### config.mk
export PLATFORM = asap7
export DESIGN_NAME = mdu_iter_unit
export DESIGN_NICKNAME = d
export VERILOG_FILES = /design/src/rtl/mdu_pkg.sv /design/src/rtl/mdu_divider.sv /design/src/rtl/mdu_iter_unit.sv
export SDC_FILE = /design/constraint.sdc
export NUM_CORES = 2
export LEC_CHECK = 0
export BUFFER_PORTS_ARGS = -buffer_cell BUFx4_ASAP7_75t_R
export CORE_UTILIZATION = 60
export CORNER = BC
export CTS_BUF_LIST = BUFx8_ASAP7_75t_R BUFx16f_ASAP7_75t_R
export DETAILED_ROUTE_END_ITERATION = 7
export MAX_ROUTING_LAYER = M5
export PLACE_DENSITY_LB_ADDON = 0.05
export SYNTH_ARGS = -nofsm -noshare
export SYNTH_HDL_FRONTEND = slang
export SYNTH_SLANG_ARGS = --single-unit
export TNS_END_PERCENT = 50
### constraint.sdc
# times in ps, capacitances in fF
create_clock -name clk -period 2560 [get_ports clk]
set_input_delay 512 -clock clk [delete_from_list [all_inputs] [get_ports clk]]
set_output_delay 512 -clock clk [all_outputs]
set_load 1 [all_outputs]
### src/rtl/mdu_pkg.sv
// Shared op codes, FSM state encoding and op classification for the MDU.
package mdu_pkg;

  localparam int unsigned OP_W = 4;

  localparam logic [OP_W-1:0] MD_NOP   = 4'd0;
  localparam logic [OP_W-1:0] MD_MULT  = 4'd1;
  localparam logic [OP_W-1:0] MD_MULTU = 4'd2;
  localparam logic [OP_W-1:0] MD_DIV   = 4'd3;
  localparam logic [OP_W-1:0] MD_DIVU  = 4'd4;
  localparam logic [OP_W-1:0] MD_MADD  = 4'd5;
  localparam logic [OP_W-1:0] MD_MADDU = 4'd6;
  localparam logic [OP_W-1:0] MD_MSUB  = 4'd7;
  localparam logic [OP_W-1:0] MD_MSUBU = 4'd8;
  localparam logic [OP_W-1:0] MD_MTHI  = 4'd9;
  localparam logic [OP_W-1:0] MD_MTLO  = 4'd10;

  typedef enum logic [1:0] {
    IDLE = 2'd0,
    MUL  = 2'd1,
    DIV  = 2'd2,
    DFIX = 2'd3
  } mdu_state_e;

  typedef struct packed {
    logic is_mul;
    logic is_div;
    logic is_signed;
    logic is_acc;
    logic is_sub;
    logic is_mthi;
    logic is_mtlo;
  } op_class_t;

  // Decode an op code into its class flags; unknown codes decode to all-zero (NOP).
  function automatic op_class_t classify(input logic [OP_W-1:0] op);
    op_class_t c;
    c = '0;
    case (op)
      MD_MULT:  begin c.is_mul = 1'b1; c.is_signed = 1'b1; end
      MD_MULTU: begin c.is_mul = 1'b1; end
      MD_DIV:   begin c.is_div = 1'b1; c.is_signed = 1'b1; end
      MD_DIVU:  begin c.is_div = 1'b1; end
      MD_MADD:  begin c.is_mul = 1'b1; c.is_signed = 1'b1; c.is_acc = 1'b1; end
      MD_MADDU: begin c.is_mul = 1'b1; c.is_acc = 1'b1; end
      MD_MSUB:  begin c.is_mul = 1'b1; c.is_signed = 1'b1; c.is_acc = 1'b1; c.is_sub = 1'b1; end
      MD_MSUBU: begin c.is_mul = 1'b1; c.is_acc = 1'b1; c.is_sub = 1'b1; end
      MD_MTHI:  begin c.is_mthi = 1'b1; end
      MD_MTLO:  begin c.is_mtlo = 1'b1; end
      default:  c = '0;
    endcase
    return c;
  endfunction

endpackage

### src/rtl/mdu_divider.sv
// Iterative restoring divider on unsigned magnitudes: one quotient bit per cycle.
module mdu_divider
  import mdu_pkg::*;
#(
  parameter int unsigned WIDTH = 32
) (
  input  logic             clk,
  input  logic             reset,
  input  logic             start,
  input  logic             kill,
  input  logic [WIDTH-1:0] dividend,
  input  logic [WIDTH-1:0] divisor,
  output logic [WIDTH-1:0] quot,
  output logic [WIDTH-1:0] rem,
  output logic             done_c
);

  localparam int unsigned CNT_W = $clog2(WIDTH);

  logic [WIDTH-1:0] rem_q;
  logic [WIDTH-1:0] quot_q;
  logic [WIDTH-1:0] dvs_q;
  logic [CNT_W-1:0] cnt_q;
  logic             active_q;

  logic [WIDTH:0]   shifted;
  logic             fits;
  logic [WIDTH-1:0] diff;

  // Trial subtraction; when it fits the true difference is below the divisor, so W bits suffice.
  always_comb begin
    shifted = {rem_q, quot_q[WIDTH-1]};
    fits    = (shifted >= {1'b0, dvs_q});
    diff    = shifted[WIDTH-1:0] - dvs_q;
    done_c  = active_q && (cnt_q == CNT_W'(WIDTH - 1));
  end

  // Remainder/quotient shift register and bit counter.
  always_ff @(posedge clk or negedge reset) begin
    if (!reset) begin
      rem_q    <= '0;
      quot_q   <= '0;
      dvs_q    <= '0;
      cnt_q    <= '0;
      active_q <= 1'b0;
    end else if (kill) begin
      cnt_q    <= '0;
      active_q <= 1'b0;
    end else if (start) begin
      rem_q    <= '0;
      quot_q   <= dividend;
      dvs_q    <= divisor;
      cnt_q    <= '0;
      active_q <= 1'b1;
    end else if (active_q) begin
      rem_q  <= fits ? diff : shifted[WIDTH-1:0];
      quot_q <= {quot_q[WIDTH-2:0], fits};
      if (done_c) begin
        cnt_q    <= '0;
        active_q <= 1'b0;
      end else begin
        cnt_q <= cnt_q + CNT_W'(1);
      end
    end
  end

  assign quot = quot_q;
  assign rem  = rem_q;

endmodule

### src/rtl/mdu_iter_unit.sv
// Multiply/divide unit owning HI/LO: delayed multiply/MAC path, iterative divider, flush support.
module mdu_iter_unit
  import mdu_pkg::*;
#(
  parameter int unsigned WIDTH   = 32,
  parameter int unsigned MUL_LAT = 5
) (
  input  logic             clk,
  input  logic             reset,
  input  logic             start,
  input  logic [OP_W-1:0]  op,
  input  logic [WIDTH-1:0] rs_val,
  input  logic [WIDTH-1:0] rt_val,
  input  logic             flush,
  output logic             busy,
  output logic [WIDTH-1:0] hi,
  output logic [WIDTH-1:0] lo
);

  localparam int unsigned DW    = 2 * WIDTH;
  localparam int unsigned CNT_W = 4;

  mdu_state_e       state_q, state_d;
  logic             busy_q, busy_d;
  logic [WIDTH-1:0] hi_q, hi_d, lo_q, lo_d;
  logic [CNT_W-1:0] cnt_q, cnt_d;
  logic [DW-1:0]    prod_q, prod_d;
  logic             acc_q, acc_d, sub_q, sub_d;
  logic             qneg_q, qneg_d, rneg_q, rneg_d, dz_q, dz_d;

  op_class_t        cls;
  logic             accept;
  logic [DW-1:0]    ext_a, ext_b, prod_c, hilo, mul_res;
  logic [WIDTH-1:0] mag_a, mag_b, q_fix, r_fix;
  logic [WIDTH-1:0] div_quot, div_rem;
  logic             div_start_c, div_kill_c, div_done_c;

  // Operand conditioning: extension for the multiplier, magnitudes for the divider.
  always_comb begin
    cls     = classify(op);
    accept  = start && !flush && (state_q == IDLE);
    ext_a   = cls.is_signed ? {{WIDTH{rs_val[WIDTH-1]}}, rs_val} : {{WIDTH{1'b0}}, rs_val};
    ext_b   = cls.is_signed ? {{WIDTH{rt_val[WIDTH-1]}}, rt_val} : {{WIDTH{1'b0}}, rt_val};
    prod_c  = ext_a * ext_b;
    mag_a   = (cls.is_signed && rs_val[WIDTH-1]) ? -rs_val : rs_val;
    mag_b   = (cls.is_signed && rt_val[WIDTH-1]) ? -rt_val : rt_val;
    hilo    = {hi_q, lo_q};
    mul_res = !acc_q ? prod_q : (sub_q ? hilo - prod_q : hilo + prod_q);
    q_fix   = qneg_q ? -div_quot : div_quot;
    r_fix   = rneg_q ? -div_rem : div_rem;
  end

  mdu_divider #(.WIDTH(WIDTH)) u_div (
    .clk      (clk),
    .reset    (reset),
    .start    (div_start_c),
    .kill     (div_kill_c),
    .dividend (mag_a),
    .divisor  (mag_b),
    .quot     (div_quot),
    .rem      (div_rem),
    .done_c   (div_done_c)
  );

  // Next-state and datapath control; flush overrides everything while an op is in flight.
  always_comb begin
    state_d     = state_q;
    busy_d      = busy_q;
    hi_d        = hi_q;
    lo_d        = lo_q;
    cnt_d       = cnt_q;
    prod_d      = prod_q;
    acc_d       = acc_q;
    sub_d       = sub_q;
    qneg_d      = qneg_q;
    rneg_d      = rneg_q;
    dz_d        = dz_q;
    div_start_c = 1'b0;
    div_kill_c  = 1'b0;

    case (state_q)
      IDLE: begin
        if (accept) begin
          if (cls.is_mthi) begin
            hi_d = rs_val;
          end else if (cls.is_mtlo) begin
            lo_d = rs_val;
          end else if (cls.is_mul) begin
            state_d = MUL;
            busy_d  = 1'b1;
            prod_d  = prod_c;
            acc_d   = cls.is_acc;
            sub_d   = cls.is_sub;
            cnt_d   = CNT_W'(MUL_LAT - 1);
          end else if (cls.is_div) begin
            busy_d = 1'b1;
            qneg_d = cls.is_signed && (rs_val[WIDTH-1] ^ rt_val[WIDTH-1]);
            rneg_d = cls.is_signed && rs_val[WIDTH-1];
            if (rt_val == '0) begin
              // Divide by zero skips the iterations; the dividend is parked in prod_q for HI.
              state_d = DFIX;
              dz_d    = 1'b1;
              prod_d  = {{WIDTH{1'b0}}, rs_val};
            end else begin
              state_d     = DIV;
              dz_d        = 1'b0;
              div_start_c = 1'b1;
            end
          end
        end
      end
      MUL: begin
        if (cnt_q == '0) begin
          state_d      = IDLE;
          busy_d       = 1'b0;
          {hi_d, lo_d} = mul_res;
        end else begin
          cnt_d = cnt_q - CNT_W'(1);
        end
      end
      DIV: begin
        if (div_done_c) state_d = DFIX;
      end
      DFIX: begin
        state_d = IDLE;
        busy_d  = 1'b0;
        if (dz_q) begin
          hi_d = prod_q[WIDTH-1:0];
          lo_d = '1;
        end else begin
          hi_d = r_fix;
          lo_d = q_fix;
        end
      end
      default: begin
        state_d = IDLE;
        busy_d  = 1'b0;
      end
    endcase

    if (flush && (state_q != IDLE)) begin
      state_d    = IDLE;
      busy_d     = 1'b0;
      cnt_d      = '0;
      hi_d       = hi_q;
      lo_d       = lo_q;
      div_kill_c = 1'b1;
    end
  end

  // State and datapath registers.
  always_ff @(posedge clk or negedge reset) begin
    if (!reset) begin
      state_q <= IDLE;
      busy_q  <= 1'b0;
      hi_q    <= '0;
      lo_q    <= '0;
      cnt_q   <= '0;
      prod_q  <= '0;
      acc_q   <= 1'b0;
      sub_q   <= 1'b0;
      qneg_q  <= 1'b0;
      rneg_q  <= 1'b0;
      dz_q    <= 1'b0;
    end else begin
      state_q <= state_d;
      busy_q  <= busy_d;
      hi_q    <= hi_d;
      lo_q    <= lo_d;
      cnt_q   <= cnt_d;
      prod_q  <= prod_d;
      acc_q   <= acc_d;
      sub_q   <= sub_d;
      qneg_q  <= qneg_d;
      rneg_q  <= rneg_d;
      dz_q    <= dz_d;
    end
  end

  assign busy = busy_q;
  assign hi   = hi_q;
  assign lo   = lo_q;

endmodule

Word-level counts from Yosys, hierarchy flattened
Cells that the tools add are included.
W data, S select, Z words.
- bits in registers: 242
- input port bits: 72
- add/subtract/negate cells: 9
- multipliers: 1
- order comparisons: 1
- equality and inequality tests: 27
- muxes and demuxes: 76
- bitwise logic cells: 6
- reduce and logical (&&, ||, !) cells: 34
- operator list (kind ; count):
    $mux W32 ; 18
    $mux W64 ; 7
    $pmux W32 S3 ; 2
    $neg A32 Y32 ; 4
    $add A64 B64 Y64 ; 1
    $mul A64 B64 Y64 ; 1
    $sub A64 B64 Y64 ; 1
    $reduce_and A6 Y1 ; 6
    $ge A33 B32 Y1 ; 1
    $logic_not A32 Y1 ; 1
    $sub A32 B32 Y32 ; 1
    $mux W1 ; 28
    $mux W4 ; 6
    $mux W5 ; 4
    $eq A4 B3 Y1 const B ; 4
    $mux W2 ; 8
    $eq A4 B4 Y1 const B ; 3
    $ne A3 B2 Y1 const B ; 4
    $ne A2 B2 Y1 const B ; 5
    $reduce_and A5 Y1 ; 2
    $ne A3 B3 Y1 const B ; 3
    $reduce_bool A3 Y1 ; 3
    $eq A4 B2 Y1 const B ; 2
    $pmux W2 S4 ; 1
    other kinds (21) ; 38

Depth between registers and ports, before layout
- depth after elaboration: 11
- gate-level depth with buffers: 43

Modules after synthesis
A second synthesis with hierarchy kept.
- cell total of the unflattened synthesis: 9321
- area, all modules: 1037.294 um^2
- modules (own cells, without submodules) (module ; times used ; cells each ; area each (um^2) ; sequential area each (um^2)):
    mdu_iter_unit ; 1 ; 8496 ; 925.466 ; 53.071
    mdu_divider ; 1 ; 825 ; 111.829 ; 38.666

Worst setup path after synthesis
No wires, ideal clock.
- path kind: input to register
- start point: in op[0]
- end point: reg prod_q[63]
- arrival time: 1553.5 ps
- data required time: 2545.1 ps
- slack: 991.6 ps
- stages on the path: 39
- cell sequence: BUFx2 AND3x1 BUFx2 BUFx2 BUFx2 BUFx2 BUFx2 BUFx2 BUFx2 AND2x2 FAx1 FAx1 FAx1 INVx1 FAx1 INVx1 FAx1 INVx1 [... 3 more ...] INVx1 FAx1 INVx1 FAx1 INVx1 FAx1 XNOR2x2 XNOR2x2 XNOR2x2 XNOR2x2 XNOR2x2 XNOR2x2 XNOR2x2 XNOR2x2 XNOR2x2 XOR2x2 AO21x1 AO32x1
- cells in the longest elaborated chain, start to end: 6
- elaborated cells between the ends (all ways): 27
- RTL lines (item ; line ; source):
    start, declared ; mdu_iter_unit.sv:11 ; input logic [OP_W-1:0] op,
    $eq A4 B3 Y1, or another cell as far along ; mdu_pkg.sv:39 ; case (op)
    $reduce_or A4 Y1 (no source line) ; - ;
    $mux W1 ; mdu_pkg.sv:39 ;
    $mux W64, on equally long branches ; mdu_iter_unit.sv:42, mdu_iter_unit.sv:43 ;
    $mul A64 B64 Y64 ; mdu_iter_unit.sv:44 ; prod_c = ext_a * ext_b;
    $mux W64 ; mdu_iter_unit.sv:88 ; end else if (cls.is_mul) begin
    end signal, assigned ; mdu_iter_unit.sv:171 ; prod_q <= prod_d;
    end, declared ; mdu_iter_unit.sv:27 ; logic [DW-1:0] prod_q, prod_d;
Several ways; a longest one is shown, not always the timed one.
A chain may end at the register's enable or synchronous reset.

Worst setup path in the final report
- start point: in op[3]
- end point: reg prod_q[63]
The elaborated chain is that of the path after synthesis.

==> implementation parameters <==
Parameter                              Value

Final layout
  Commonest non-fill, non-tap cell in the layout    INVx1
  Post-route cell area    0.001034 mm2
  Synth-to-layout area growth    0.7458%
  Antenna diode count    0
  Leading cell types in the layout, fill and taps excluded    INVx1 (2,420), FAx1 (1,234), AND2x2 (1,174)
  Number of nets in the layout    10,480
  Share of final-layout standard cells stronger than drive strength 1    35.04%

Status
  Outcome    completed

Detailed routing
  M3 wire length    14,020 um
  Wire length after detailed routing    27,730 um
  Antenna-violating nets left    0
  Number of violations reported at the end of detailed-routing iteration 0    2,128
  Via count    74,350
  Via-per-instance ratio    7.772
  Wire length per cell after detailed routing    2.899 um
  DRC violation count after routing    0
  Total M4 wirelength after detailed routing    3944 um
  Length of the first detailed-routing pass in iterations    5
  Routed length on M2    8798 um

Worst setup path
  Highest cell delay on the worst timing path    115 ps
  Category of the most critical setup path    primary input to flip-flop
  Master of the slowest instance on the critical path    FAx1
  RR Startpoint    u_div.rem[0]
  Depth of the worst register-to-register path    21
  Reg2Reg Setup Slack    1905 ps
  Setup crit end kind    flip-flop
  Worst endpoint required time    2611 ps
  Most common cell on crit path    FAx1
  Maximum fanout encountered on the critical timing path    50
  Critical Path AT    1631 ps
  Kind of launch point of the worst setup path    primary input
  End of the worst register-to-register path    u_div.rem[31]

Synth
  Most frequently used flop master after synthesis    DFFASRHQNx1
  Top cells by area in the synthesized netlist    FAx1 (25%), XNOR2x2 (11%), INVx1 (10%), AND2x2 (10%), DFFASRHQNx1 (8.9%)
  Yosys warning count    1
  Fraction of synthesized cell area taken by the top area cell type    24.55%
  Summed instance area of the synthesized netlist    0.001026 mm2
  Unique cell type count in the Yosys netlist    45
  Number of instances in the synthesized netlist    9,264
  Synthesized area per cell    0.1108 um2
  Yosys top cell by area    FAx1
  Proportion of synthesized chip area in sequential cells    8.940%
  Share of flip-flops with an asynchronous set or reset after synthesis    100.0%
  FF+latch count, synth    242

Clocking
  Number of H-tree levels    1
  Hold-fix buffers, CTS    0
  Number of setup buffers added after CTS    0
  CTS tree    built
  Root buffer cell    BUFx8
  Post-cts resize count    0
  Clock latency reported for the late side of the worst-skew pair    70 ps
  Clock Sinks    242
  Max clock buf depth    3
  Clock transition at the registers of the reported paths    15 ps
  Clock buffers created by TritonCTS    15

Die
  Total Die Area    0.001880 mm2
  Vertical die dimension    43.35 um
  IO Count    137
  Initial core utilization    60.52%
  Area of the core region    0.001695 mm2
  # rows    152
  Die boundary width    43.35 um

STA
  Endpoints failing hold    0
  Final WS setup    980.3 ps
  Worst hold slack across all endpoints    37.13 ps
  Setup TNS after final layout    0 ps
  Post-Route Skew    8.530 ps
  Max Slew Vio Count    0
  Setup-violating endpoint count in the final report    0
  Worst rel slew slack    12.43%
  Slew of the pin with the lowest slew margin    280.2 ps
  Fin crit period    1580 ps
  Achievable clock frequency    0.6330 GHz
  Post-route clock period utilization    61.71%
  RSZ-0062 raised after global routing    false

Worst hold path
  Class of the tightest hold or removal check    flip-flop to flip-flop
  Worst hold path endpoint    cnt_q[3]
  Hold path depth    1
  HP Start    cnt_q[3]

Place
  Cell Area, Placed    0.001027 mm2
  Half-perimeter wire length after placement    21,690 um
  RePlAce Congestion    0.7551
  Pre-CTS worst setup slack    932.0 ps
  I/O Buffers    136

Global route
  All-layer global routing usage    22.93%
  First-pass GRT wire length    41,160 um
  Number of global-route vias before repair    68,840
  Maximum number of pins on one net before global-route repair    89
  GRT Residual Overflow    0

Job
  Count of max-cap constraint violations    0
-- synthesized netlist by cell type (all sizes together), types with 28 or more instances --
cell type	count
INV	2421
FA	1234
AND2	1174
XNOR2	695
BUF	531
NAND2	436
AO21	352
XOR2	307
OA21	256
DFFASRHQN	242
MAJ	241
OR3	233
AND3	178
NOR2	164
OA211	141
OR2	130
OAI21	95
AOI21	74
AO32	72
AO221	45
AND4	42
OAI22	32
OR4	28
-- how the worst max path moves through the flow --
stage | slack [ps] | startpoint | end
2_1_floorplan | 992 | op[0] | prod_q[63]
5_1_grt | 954 | op[3] | prod_q[60]
4_1_cts | 1007 | op[3] | prod_q[60]
6_report | 980 | op[3] | prod_q[63]
3_5_place_dp | 932 | op[3] | prod_q[60]
3_3_place_gp | 942 | op[3] | prod_q[60]
-- area by class of cell --
class,instances,area (um2)
tie cells,242,10.59
flip-flops and latches,242,91.74
well taps,381,11.11
repair buffers,187,18.59
inverters,2421,105.9
fillers,9857,661.6
multi-input cells,6069,789.5
clock inverters,9,1.750
clock buffers,16,4.549
-- sequential cells by signal, indices dropped and copies added (netlist names) --
register,count
prod_q,64
hi,32
lo,32
u_div.dvs_q,32
u_div.quot,32
u_div.rem,32
u_div.cnt_q,5
cnt_q,4
state_q,2
acc_q,1
busy,1
dz_q,1
qneg_q,1
rneg_q,1
sub_q,1
u_div.active_q,1
-- critical path, delay by kind of cell --
kind / cells / cell delay (ps)
simple gates: 2 / 121
fa+ha+maj: 10 / 500
buf+inv: 7 / 175
xor+xnor: 10 / 244
compound gates: 2 / 29
-- cell families (layout without fill, tap and decap cells) --
family	count (synthesis)	count (layout)	synth area share, %
AO/OA/AOI/OAI	1158	1158	12.54
XOR/XNOR	1002	1002	15.66
adder cells (fa/ha/maj)	1475	1475	27.63
buffers and inverters	2952	2633	14.12
flip-flops	242	242	8.940
other	1	242	0.004263
AND/OR/NAND/NOR	2434	2434	21.11
-- per-stage QoR --
| stage | std cells | util, % |
|---|---|---|
| floorplan | 9505 | - |
| finish | 9567 | 60.98 |
| CTS | 9567 | 60.98 |
| detailed placement | 9542 | 60.60 |
| global placement | 9542 | 60.60 |
| global route | 9567 | 60.98 |
-- layer usage --
metal / global-route usage, % / up-vias / share of wire [%]
M1: - / 24560 / -
M2: 39.92 / 43650 / 32
M3: 37.39 / 5736 / 51
M4: 4.766 / 406 / 14
M5: 3.719 / 0 / 3.5
M6: - / 0 / 0
M7: - / - / 0
Power is not shown: default switching activity piles up to over one toggle a cycle in this logic, so the estimate is an artifact.
